**config.mk**
```make
export PLATFORM = ihp-sg13g2
export DESIGN_NAME = round_controller_flat
export DESIGN_NICKNAME = d
export VERILOG_FILES = /design/src/rtl/round_controller_if.sv /design/src/rtl/round_controller.sv /design/src/flat_wrapper.sv
export SDC_FILE = /design/constraint.sdc
export NUM_CORES = 1
export LEC_CHECK = 0
export ABC_AREA = 1
export BUFFER_PORTS_ARGS = -buffer_cell sg13g2_buf_2
export CELL_PAD_IN_SITES_DETAIL_PLACEMENT = 1
export CELL_PAD_IN_SITES_GLOBAL_PLACEMENT = 1
export CORE_MARGIN = 20
export CORE_UTILIZATION = 40
export CTS_CLUSTER_SIZE = 7
export DETAILED_ROUTE_END_ITERATION = 10
export PLACE_DENSITY = 0.79
export REMOVE_ABC_BUFFERS = 1
export SETUP_SLACK_MARGIN = 0.15
export SKIP_LAST_GASP = 1
export SYNTH_ARGS = -nofsm -noshare
export SYNTH_HDL_FRONTEND = slang
export SYNTH_SLANG_ARGS = --single-unit
```
**constraint.sdc**
```tcl
create_clock -name clk -period 1.05 [get_ports clk]
set_clock_uncertainty 0.05 [all_clocks]
set_input_delay 0.0525 -clock clk [delete_from_list [all_inputs] [get_ports clk]]
set_output_delay 0.0525 -clock clk [all_outputs]
set_load 0.01 [all_outputs]
```
**src/rtl/round_controller_if.sv**
```systemverilog
// Game bus of the Mastermind round controller: player keys, start-FSM
// handshake and scorer result in; strobes, turn and score status out.
interface round_controller_if;
    logic       started;
    logic       first_p;
    logic       enterA;
    logic       enterB;
    logic [2:0] exact;
    logic       load_code;
    logic       load_guess;
    logic       active_p;
    logic [2:0] guess_count;
    logic [1:0] scoreA;
    logic [1:0] scoreB;
    logic       round_over;
    logic       game_over;
    logic       winner;

    modport master (
        input  started, first_p, enterA, enterB, exact,
        output load_code, load_guess, active_p, guess_count,
               scoreA, scoreB, round_over, game_over, winner
    );

    modport slave (
        output started, first_p, enterA, enterB, exact,
        input  load_code, load_guess, active_p, guess_count,
               scoreA, scoreB, round_over, game_over, winner
    );
endinterface

```
**src/rtl/round_controller.sv**
```systemverilog
// Round sequencing for the Mastermind machine: code entry, guess turns,
// verdicts from the scorer's exact count, round points and role swaps.
module round_controller #(
    parameter int unsigned MAX_GUESSES   = 7,
    parameter int unsigned ROUNDS_TO_WIN = 2
) (
    input  logic               clk,
    input  logic               reset,
    round_controller_if.master bus
);

    localparam logic [2:0] MAX_G = 3'(MAX_GUESSES);
    localparam logic [1:0] WIN   = 2'(ROUNDS_TO_WIN);

    typedef enum logic [2:0] {
        S_IDLE,
        S_CODE,
        S_GUESS,
        S_LOAD,
        S_CHECK,
        S_ROUND_END,
        S_GAME_OVER
    } state_t;

    state_t     state_q, state_d;
    logic       setter_q, setter_d;
    logic       enter_a_q, enter_a_d;
    logic       enter_b_q, enter_b_d;
    logic       load_code_q, load_code_d;
    logic       load_guess_q, load_guess_d;
    logic [2:0] guess_count_q, guess_count_d;
    logic [1:0] score_a_q, score_a_d;
    logic [1:0] score_b_q, score_b_d;
    logic       rise_a, rise_b;

    // State, key history, strobes and counters; async active-low reset.
    always_ff @(posedge clk or negedge reset) begin
        if (!reset) begin
            state_q       <= S_IDLE;
            setter_q      <= 1'b0;
            enter_a_q     <= 1'b1;
            enter_b_q     <= 1'b1;
            load_code_q   <= 1'b0;
            load_guess_q  <= 1'b0;
            guess_count_q <= '0;
            score_a_q     <= '0;
            score_b_q     <= '0;
        end else begin
            state_q       <= state_d;
            setter_q      <= setter_d;
            enter_a_q     <= enter_a_d;
            enter_b_q     <= enter_b_d;
            load_code_q   <= load_code_d;
            load_guess_q  <= load_guess_d;
            guess_count_q <= guess_count_d;
            score_a_q     <= score_a_d;
            score_b_q     <= score_b_d;
        end
    end

    // Next-state, strobe and score logic driven by key rising edges.
    always_comb begin
        state_d       = state_q;
        setter_d      = setter_q;
        enter_a_d     = bus.enterA;
        enter_b_d     = bus.enterB;
        load_code_d   = 1'b0;
        load_guess_d  = 1'b0;
        guess_count_d = guess_count_q;
        score_a_d     = score_a_q;
        score_b_d     = score_b_q;
        rise_a        = bus.enterA & ~enter_a_q;
        rise_b        = bus.enterB & ~enter_b_q;

        case (state_q)
            S_IDLE: begin
                if (bus.started) begin
                    setter_d = bus.first_p;
                    state_d  = S_CODE;
                end
            end
            S_CODE: begin
                if (setter_q ? rise_a : rise_b) begin
                    load_code_d   = 1'b1;
                    guess_count_d = '0;
                    state_d       = S_GUESS;
                end
            end
            S_GUESS: begin
                if (setter_q ? rise_b : rise_a) begin
                    load_guess_d = 1'b1;
                    state_d      = S_LOAD;
                end
            end
            S_LOAD: state_d = S_CHECK;
            S_CHECK: begin
                if (bus.exact == 3'd4) begin
                    // Guesser is the player opposite the setter.
                    if (setter_q) begin
                        if (score_b_q != WIN) score_b_d = score_b_q + 2'd1;
                    end else begin
                        if (score_a_q != WIN) score_a_d = score_a_q + 2'd1;
                    end
                    state_d = S_ROUND_END;
                end else if (guess_count_q + 3'd1 == MAX_G) begin
                    if (setter_q) begin
                        if (score_a_q != WIN) score_a_d = score_a_q + 2'd1;
                    end else begin
                        if (score_b_q != WIN) score_b_d = score_b_q + 2'd1;
                    end
                    guess_count_d = MAX_G;
                    state_d       = S_ROUND_END;
                end else begin
                    guess_count_d = guess_count_q + 3'd1;
                    state_d       = S_GUESS;
                end
            end
            S_ROUND_END: begin
                if (score_a_q == WIN || score_b_q == WIN) begin
                    state_d = S_GAME_OVER;
                end else if (rise_a | rise_b) begin
                    setter_d = ~setter_q;
                    state_d  = S_CODE;
                end
            end
            S_GAME_OVER: state_d = S_GAME_OVER;
            default:     state_d = S_IDLE;
        endcase
    end

    // Outputs are flops or pure state decodes; keys never reach them combinationally.
    always_comb begin
        bus.load_code   = load_code_q;
        bus.load_guess  = load_guess_q;
        bus.guess_count = guess_count_q;
        bus.scoreA      = score_a_q;
        bus.scoreB      = score_b_q;
        bus.round_over  = (state_q == S_ROUND_END);
        bus.game_over   = (state_q == S_GAME_OVER);
        bus.winner      = (state_q == S_GAME_OVER) && (score_a_q == WIN);
        bus.active_p    = 1'b0;
        if (state_q == S_CODE)  bus.active_p = setter_q;
        if (state_q == S_GUESS) bus.active_p = ~setter_q;
    end

endmodule

```
**src/flat_wrapper.sv**
```systemverilog
// flat-port wrapper written by rule: the top's interface ports become plain ports
module round_controller_flat 
#(
    parameter int unsigned MAX_GUESSES   = 7,
    parameter int unsigned ROUNDS_TO_WIN = 2
)
  (clk, reset, bus_started, bus_first_p, bus_enterA, bus_enterB, bus_exact, bus_load_code, bus_load_guess, bus_active_p, bus_guess_count, bus_scoreA, bus_scoreB, bus_round_over, bus_game_over, bus_winner);
  round_controller_if bus_i ();
  input  logic clk;
  input  logic reset;
  input wire logic [$bits(bus_i.started)-1:0] bus_started;
  input wire logic [$bits(bus_i.first_p)-1:0] bus_first_p;
  input wire logic [$bits(bus_i.enterA)-1:0] bus_enterA;
  input wire logic [$bits(bus_i.enterB)-1:0] bus_enterB;
  input wire logic [$bits(bus_i.exact)-1:0] bus_exact;
  output wire logic [$bits(bus_i.load_code)-1:0] bus_load_code;
  output wire logic [$bits(bus_i.load_guess)-1:0] bus_load_guess;
  output wire logic [$bits(bus_i.active_p)-1:0] bus_active_p;
  output wire logic [$bits(bus_i.guess_count)-1:0] bus_guess_count;
  output wire logic [$bits(bus_i.scoreA)-1:0] bus_scoreA;
  output wire logic [$bits(bus_i.scoreB)-1:0] bus_scoreB;
  output wire logic [$bits(bus_i.round_over)-1:0] bus_round_over;
  output wire logic [$bits(bus_i.game_over)-1:0] bus_game_over;
  output wire logic [$bits(bus_i.winner)-1:0] bus_winner;
  assign bus_i.started = bus_started;
  assign bus_i.first_p = bus_first_p;
  assign bus_i.enterA = bus_enterA;
  assign bus_i.enterB = bus_enterB;
  assign bus_i.exact = bus_exact;
  assign bus_load_code = bus_i.load_code;
  assign bus_load_guess = bus_i.load_guess;
  assign bus_active_p = bus_i.active_p;
  assign bus_guess_count = bus_i.guess_count;
  assign bus_scoreA = bus_i.scoreA;
  assign bus_scoreB = bus_i.scoreB;
  assign bus_round_over = bus_i.round_over;
  assign bus_game_over = bus_i.game_over;
  assign bus_winner = bus_i.winner;
  round_controller #(.MAX_GUESSES(MAX_GUESSES), .ROUNDS_TO_WIN(ROUNDS_TO_WIN)) u_core (.clk(clk), .reset(reset), .bus(bus_i));
endmodule
```
==> impl_metrics.ini, run 1 <==
[floorplanning]
die-area_um2 = 10600
rows = 15
fp.dieH_um = 103
io_pins = 22
die_x_um = 103
tap_cells = 0
core_area_um2 = 3570
start_util_pct = 44.7

[hold_path]
min_path_type = input pin to register

[final_layout]
syn_to_final_growth_pct = 34.4
fin_area_um2 = 2140
utilization_pct = 60.1
fillers = 273
n_antenna_cell = 0
fin_nets = 180
drive_gt1_share_pct = 38.8

[synth]
syn_inst = 117
synth_area_leader_cell = dfrbpq_1
yosysUniqueCellTypes = 19
ys_warn_count = 1
synth_area_um2 = 1590
synthTopCellsByArea = dfrbpq_1 46%, nand2_1 12%, nand3_1 9.1%
seq_area_frac_synth_pct = 46.1
syn_area_per_cell_um2 = 13.6
ys_seq_elements = 15
synth_top_area_share_pct = 46.1

[outcome]
status = complete, no violations

[timing]
hold_viol = 0
finalSetupViolCount = 0
drv_fanout = 0
slew_viol_final = 0
relSlewSlack_pct = 92.6
rsz0062_at_grt = yes
fin_crit_sh_pct = 95.2
tightest_slew_ns = 0.185
finalSetupTns_ns = 0
period_needed_ns = 0.999
clock.fmax_mhz = 1000

[clock_network]
clkSinkCount = 15
path_clk_slew_ns = 0.06
ctsRootBufferMaster = buf_2
cts_buffer_depth = 2
cts.htree.levels = 2
numCtsBuffers = 5
cts_tree = built
clock_latency_ns = 0.19

[global_routing]
antenna_found_initial = 0
grt_first_pass_wirelength_um = 5960
grt_max_degree = 9
grt_pass1_vias = 958
grt-ovfl-total = 0
grtUsageTotal_pct = 5.08

[power_and_ir_drop]
p_leak_nw = 80.9
finalPower_mw = 2.23
vdd_drop_max_mv = 9.71
power_density_nw_per_um2 = 1040

[setup_path]
crit_path_start_kind = register
end_kind = register
path_class = register to register
cp.required_ns = 1.07
crit_path_max_fanout = 6
cp.arrival_ns = 1.02

[routing]
via_count = 931
dr.pass1.iters = 4
drtIter0Drc = 100
drtAntennaViolNets = 0
drc = 0
wirelength_um = 3770
via_per_inst = 5.48
post_drt_wl_per_cell_um = 22.2

[placed_design]
gp_congestion = 0.492
port_buffers = 21
dpl.hpwl_um = 2770
dpl_cell_area_um2 = 1830

[flow_run]
drv_cap = 0
==> cell families after synthesis <==
family,after synthesis,share of synthesized area [%]
buffers and inverters,20,7.96
AO/OA/AOI/OAI,12,7.28
AND/OR/NAND/NOR,67,36.0
XOR/XNOR,3,2.73
flip-flops,15,46.1
==> registers in the layout, indices dropped and copies added (netlist names) <==
name                    cells
u_core.bus.scoreA           2
u_core.bus.guess_count      3
u_core.setter_q             1
u_core.bus.load_code        1
u_core.enter_a_q            1
u_core.bus.scoreB           2
u_core.enter_b_q            1
u_core.state_q              3
u_core.bus.load_guess       1
==> power breakdown <==
part	internal [mW]	switching [mW]
clock network	0.0971	0.138
logic	0.361	0.498
registers	1.02	0.109
total	1.48	0.746
==> through the flow <==
step	worst slack [ns]	hold slack, ns	cells
after floorplan	0.180	0.0533	117
after global placement	0.0552	0.136	144
after detailed placement	0.0167	0.142	144
after CTS	0.0826	0.0228	161
after global routing	-0.0165	0.0218	170
final	0.0506	0.0267	170
==> metal layers <==
layer / wire [µm] / up-vias / track usage [%]
Metal1: - / 493 / -
Metal2: 2160 / 428 / 13.5
Metal3: 1580 / 10 / 7.63
Metal4: 39 / 0 / 0
Metal5: 0 / - / 0
==> cell usage in the layout, fill, tap and decap left out <==
cell,instances
a21oi_1,4
a21oi_2,4
a22oi_1,1
and2_1,1
buf_1,20
buf_2,29
buf_8,1
dfrbpq_1,10
dfrbpq_2,5
dlygate4sd3_1,2
inv_1,14
inv_2,5
inv_4,1
inv_8,1
nand2_1,20
nand2_2,12
nand3_1,16
nand3b_1,1
nand4_1,1
nor2_1,4
nor2_2,6
nor3_1,4
nor3_2,2
o21ai_1,3
xnor2_1,3
==> final timing paths <==
| path | startpoint | to | slack (ns) | cells past startpoint |
|---|---|---|---|---|
| min in group asynchronous | reset | u_core.bus.load_guess | 0.08 | 1 |
| max reg2reg | u_core.state_q[1] | u_core.bus.scoreA[1] | 0.05 | 6 |
| max | u_core.state_q[1] | u_core.bus.scoreA[1] | 0.05 | 6 |
| min reg2reg | u_core.bus.scoreA[1] | u_core.bus.scoreA[1] | 0.25 | 1 |
| min | bus_enterB | u_core.bus.load_guess | 0.03 | 3 |
| max in group asynchronous | reset | u_core.state_q[0] | 0.68 | 2 |
==> area by class of cell <==
cell class	instances	area (µm²)	area share (%)
Clock inverter	1	5.44	0.254
Clock buffer	5	45.4	2.12
Sequential cell	15	744	34.7
Timing Repair Buffer	47	419	19.6
Multi-Input combinational cell	82	793	37.0
Inverter	20	136	6.35
==> cells in the mapped netlist <==
cell / count
dfrbpq_1: 15
nand3b_1: 1
nand2_2: 5
inv_8: 1
nand4_1: 1
nand3_1: 16
xnor2_1: 3
nor3_2: 1
nand2_1: 27
a22oi_1: 1
and2_1: 1
o21ai_1: 3
nor2_2: 3
inv_4: 1
inv_1: 18
nor3_1: 5
nor2_1: 7
a21oi_2: 1
a21oi_1: 7
==> repair_timing <==
action | 4_1_cts | 5_1_grt
hold buffers | 2 | 0
setup buffers | 9 | 9
pin swaps | 7 | 14
setup endpoints to repair | 15 | 15
endpoints found under the hold margin | 2 | 0
gates resized for setup | 17 | 11
==> worst max-delay path: stages, from the launching register on <==
cell	delay (ns)
dfrbpq_2	0.23
inv_8	0.04
nand3_1	0.15
buf_1	0.12
a21oi_2	0.09
nand3_1	0.10
xnor2_1	0.10
Power figures use the tool's default switching activity.
==> run 2: changes to the inputs <==
--- a/config.mk
+++ b/config.mk
@@ -10,10 +10,10 @@
 export CELL_PAD_IN_SITES_DETAIL_PLACEMENT = 1
 export CELL_PAD_IN_SITES_GLOBAL_PLACEMENT = 1
 export CORE_MARGIN = 20
-export CORE_UTILIZATION = 40
+export CORE_UTILIZATION = 41
 export CTS_CLUSTER_SIZE = 7
 export DETAILED_ROUTE_END_ITERATION = 10
-export PLACE_DENSITY = 0.79
+export PLACE_DENSITY = 0.8
 export REMOVE_ABC_BUFFERS = 1
 export SETUP_SLACK_MARGIN = 0.15
 export SKIP_LAST_GASP = 1
==> run 2 against run 1 <==
The run now ends with setup timing unresolved. Global-route usage increased by 0.62 points. Die area decreased by 1.5%. Routed wire length increased by 31%. Flip-flop and latch count unchanged. Non-clock buffer count increased by 16. Cell count increased by 9.4%. Power increased by 8.3%. Clock-buffer cell count unchanged. Cell area increased by 6.5%. First-iteration DRC count increased by 23%. Worst setup slack got worse by 0.060 ns. Combinational power increased by 21%. Critical endpoint is now u_core.bus.scoreB[1].
==> impl_metrics.ini, run 2 (same netlist as run 1, synthesis figures left out) <==
[outcome]
status = complete, but fails checks
violations = setup timing

[setup_path]
cp_slowest_stage_delay_ns = 0.23
cp_cell_sequence = inv_8 -> nand3_1 -> inv_2 -> nand2_2 -> nor2_2 -> buf_1 -> nand3_1 -> nand2_1
worst_path_most_repeated_cell = nand3_1
crit_path_max_fanout = 6
cp_slowest_cell = dfrbpq_2
crit_path_start_kind = register
path_class = register to register
cp.arrival_ns = 1.08
end_kind = register
cp.required_ns = 1.07
reg2reg_slack_ns = -0.009

[global_routing]
grt_pass1_vias = 1006
grt-ovfl-total = 0
grt_max_degree = 8
grt_first_pass_wirelength_um = 6350
grtUsageTotal_pct = 5.70
antenna_found_initial = 0

[final_layout]
fin_nets = 196
n_antenna_cell = 0
fillers = 269
syn_to_final_growth_pct = 43.1
fin_area_um2 = 2280
final_common_cell = buf_1
mostFrequentLayoutCells = 36 x buf_1, 28 x buf_2, 18 x nand2_1
fin_cells = 186
seq_area_um2 = 748
multiInputGateArea_um2 = 802
drive_gt1_share_pct = 36.6

[clock_network]
cts_buffer_depth = 2
clkSinkCount = 15
ctsRootBufferMaster = buf_2
clock_latency_ns = 0.19
numCtsBuffers = 5
cts_tree = built
path_clk_slew_ns = 0.05
cts.htree.levels = 2

[routing]
drc = 0
drtAntennaViolNets = 0
via_count = 1089
via_per_inst = 5.85
dr.pass1.iters = 4
post_drt_wl_per_cell_um = 26.7
drtIter0Drc = 123
wirelength_um = 4960

[timing]
tightest_slew_ns = 0.207
clock.fmax_mhz = 944
layout_setup_ws_ns = -0.00923
period_needed_ns = 1.06
whs_ns = 0.0395
hold_viol = 0
relSlewSlack_pct = 91.7
drv_fanout = 0
fin_crit_sh_pct = 101
rsz0062_at_grt = yes
finalSetupViolCount = 1
slew_viol_final = 0

[floorplanning]
fp.dieH_um = 102
core_area_um2 = 3510
die-area_um2 = 10500
start_util_pct = 45.4
rows = 15
die_x_um = 102
tap_cells = 0
io_pins = 22

[placed_design]
dpl_cell_area_um2 = 1840
dpl.hpwl_um = 2870
gp_congestion = 0.488
port_buffers = 21
dp.cells = 145

[power_and_ir_drop]
p_leak_nw = 66.7
vdd_drop_max_mv = 9.47
power_density_nw_per_um2 = 1060

[hold_path]
min_path_type = input pin to register

[flow_run]
drv_cap = 0
## run 2: cell count changes in the layout (fill, tap and decap cells not counted), sizes merged
cell	previous run	this run
buf	50	65
dlygate4sd3	2	3
## run 2: layout make-up
type | instances | share of cell area (%)
clock buffers | 5 | 1.99
clock inverters | 1 | 0.238
inverters | 20 | 6.12
multi-input cells | 82 | 35.1
flip-flops and latches | 15 | 32.8
repair buffers | 63 | 23.8
## run 2: final timing paths
| check | startpoint | endpoint | cells past startpoint |
|---|---|---|---|
| worst max-delay path | u_core.state_q[1] | u_core.bus.scoreB[1] | 8 |
| worst min-delay path | bus_enterB | u_core.bus.load_guess | 3 |
| worst max register to register | u_core.state_q[1] | u_core.bus.scoreB[1] | 8 |
| worst min register to register | u_core.bus.scoreA[0] | u_core.bus.scoreA[0] | 1 |
| max in group asynchronous | reset | u_core.bus.load_guess | 3 |
| min in group asynchronous | reset | u_core.bus.scoreB[0] | 2 |
## run 2: power by group
group          internal, mW  switching, mW
Combinational         0.427          0.618
Clock                0.0968          0.131
Sequential             1.03          0.111
## run 2: through the flow
step / utilization [%] / power (mW) / setup TNS, ns / setup WS (ns)
final: 65.0 / 2.41 / -0.00923 / -0.00923
after global routing: 65.0 / 2.57 / -0.196 / -0.0744
after CTS: 59.8 / 2.19 / 0 / 0.110
after detailed placement: 52.3 / 1.84 / -0.00473 / -0.00473
after global placement: 52.3 / 1.80 / 0 / 0.0481
after floorplan: - / 1.54 / 0 / 0.180
## run 2: layer usage
| layer | routed length [µm] | vias up | global-route usage [%] | part of all wire, % |
|---|---|---|---|---|
| Metal1 | - | 524 | - | - |
| Metal2 | 2760 | 516 | 16.0 | 56 |
| Metal3 | 1850 | 49 | 7.69 | 37 |
| Metal4 | 353 | 0 | 0.183 | 7.1 |
| Metal5 | 0 | - | 0 | 0 |
## run 2: timing repair
item | CTS | global route
setup buffers | 16 | 16
hold buffers | 3 | 0
pin swaps | 16 | 13
setup endpoints to repair | 15 | 13
gates resized for setup | 16 | 16
endpoints found under the hold margin | 4 | 0
## run 2: critical path, delay by kind of cell, from the launching register on
kind / cells / cell delay (ns)
and+or+nand+nor: 5 / 0.45
buffers and inverters: 3 / 0.21
DFF: 1 / 0.23
==> run 3: changes to the inputs <==
--- a/config.mk
+++ b/config.mk
@@ -9,7 +9,7 @@
 export BUFFER_PORTS_ARGS = -buffer_cell sg13g2_buf_2
 export CELL_PAD_IN_SITES_DETAIL_PLACEMENT = 1
 export CELL_PAD_IN_SITES_GLOBAL_PLACEMENT = 1
-export CORE_MARGIN = 20
+export CORE_MARGIN = 35
 export CORE_UTILIZATION = 41
 export CTS_CLUSTER_SIZE = 7
 export DETAILED_ROUTE_END_ITERATION = 10
==> run 3 against run 2 <==
The flow now finishes without violations. Sequential power is essentially flat. Global-route usage fell by 2.5 points. Cell count is 6.5% lower. Combinational power down 8%. Register-to-register slack is essentially flat. Die area is 67% higher. Critical path depth fell by 2. First-iteration DRC count down 29%. Worst setup slack improved by 0.014 ns. Clock power hardly changed. Power shrank 4.0%. Highest routed layer unchanged.
==> impl_metrics.ini, run 3 (same netlist as run 1, synthesis figures left out) <==
[clock_network]
cts_tree = built
cts.htree.levels = 2
ctsRootBufferMaster = buf_2
numCtsBuffers = 5
clock_latency_ns = 0.19
path_clk_slew_ns = 0.05
cts_buffer_depth = 2
clkSinkCount = 15

[global_routing]
grtUsagemetal2_pct = 8.00
grtUsageTotal_pct = 3.22
grt-ovfl-total = 0
grt_first_pass_wirelength_um = 6130
grt_busiest_layer = Metal2
grt_max_degree = 8
use_metal4_pct = 0
antenna_found_initial = 0
grt.metal3_usage_pct = 5.17
grt_pass1_vias = 967

[setup_path]
crit_path_start_kind = register
end_kind = register
cp-startpoint = u_core.state_q[0]
path_class = register to register
reg2reg_from = u_core.state_q[0]
cp.required_ns = 1.07
cp.arrival_ns = 1.07
crit_path_max_fanout = 5

[timing]
fin_crit_sh_pct = 99.5
relSlewSlack_pct = 91.8
period_needed_ns = 1.04
rsz0062_at_grt = yes
drv_fanout = 0
hold_viol = 0
whs_ns = 0.0498
tightest_slew_ns = 0.204
clock.fmax_mhz = 957
slew_viol_final = 0
finalSetupViolCount = 0

[final_layout]
utilization_pct = 62.5
final_common_cell = buf_2
n_antenna_cell = 0
syn_to_final_growth_pct = 37.7
drive_gt1_share_pct = 36.2
mostFrequentLayoutCells = 29 x buf_2, 21 x buf_1, 18 x nand2_1
fin_nets = 184

[routing]
dr.pass1.iters = 4
drc = 0
via_per_inst = 5.76
drtAntennaViolNets = 0
post_drt_wl_per_cell_um = 27.6
drtIter0Drc = 87
via_count = 1002
wirelength_um = 4800

[floorplanning]
die-area_um2 = 17500
rows = 15
fp.dieH_um = 132
io_pins = 22
start_util_pct = 45.4
core_area_um2 = 3510
tap_cells = 0
die_x_um = 132

[flow_run]
drv_cap = 0

[placed_design]
gp_congestion = 0.470
dpl.hpwl_um = 3200
port_buffers = 21

[hold_path]
worstHoldStart = bus_enterA
min_path_type = input pin to register

[outcome]
status = complete, no violations

[power_and_ir_drop]
power_density_nw_per_um2 = 1050
p_leak_nw = 73.8
vdd_drop_max_mv = 4.96
run 3: cell types whose count changed in the layout (fill, tap and decap cells not counted), sizes merged:
cell | before | now
buf | 65 | 53
run 3: layout make-up:
cell class                      instances  area (µm²)
Fill cell                             263        1320
Timing Repair Buffer                   51         481
Clock buffer                            5        45.4
Clock inverter                          1        5.44
Inverter                               20         134
Multi-Input combinational cell         82         787
Sequential cell                        15         742
run 3: final timing paths:
| kind | endpoint | slack (ns) | depth (start not counted) |
|---|---|---|---|
| max | u_core.bus.scoreA[1] | 0.005 | 6 |
| max reg2reg | u_core.bus.scoreA[1] | 0.005 | 6 |
| min reg2reg | u_core.bus.scoreA[1] | 0.25 | 1 |
| min in group asynchronous | u_core.enter_a_q | 0.37 | 2 |
| min | u_core.bus.load_guess | 0.05 | 3 |
| max in group asynchronous | u_core.bus.load_code | 0.29 | 3 |
run 3: timing repair:
action / CTS / global route
hold buffers: 2 / 1
endpoints found under the hold margin: 2 / 2
gates resized for setup: 13 / 13
setup buffers: 13 / 7
pin swaps: 8 / 11
endpoints found under the setup margin: 15 / 15
run 3: metal layers:
| layer | share of wire [%] | vias to the layer above | routed length (µm) |
|---|---|---|---|
| Metal1 | - | 498 | - |
| Metal3 | 40 | 45 | 1920 |
| Metal4 | 7.1 | 0 | 342 |
| Metal5 | 0 | - | 0 |
| Metal2 | 53 | 459 | 2540 |
run 3: stage by stage:
stage / instances / area, µm² / power (mW) / setup WS [ns] / setup TNS [ns]
6_report: 174 / 2200 / 2.31 / 0.00527 / 0
5_1_grt: 174 / 2200 / 2.45 / -0.0652 / -0.442
4_1_cts: 166 / 2070 / 2.18 / 0.0651 / 0
3_5_place_dp: 145 / 1840 / 1.84 / 0.0412 / 0
3_3_place_gp: 145 / 1840 / 1.80 / 0.0822 / 0
2_1_floorplan: 117 / 1590 / 1.54 / 0.180 / 0
run 3: critical path, stage by stage (launching register included):
cell	delay (ns)
dfrbpq_2	0.22
inv_4	0.04
nand3_1	0.15
buf_1	0.13
a21oi_2	0.12
nand3_1	0.11
xnor2_1	0.11
run 3: power by group:
group	total [mW]	internal, mW	switching, mW
clock	0.229	0.0968	0.132
sequential	1.13	1.02	0.109
combinational	0.958	0.403	0.555
total	2.31	1.52	0.796
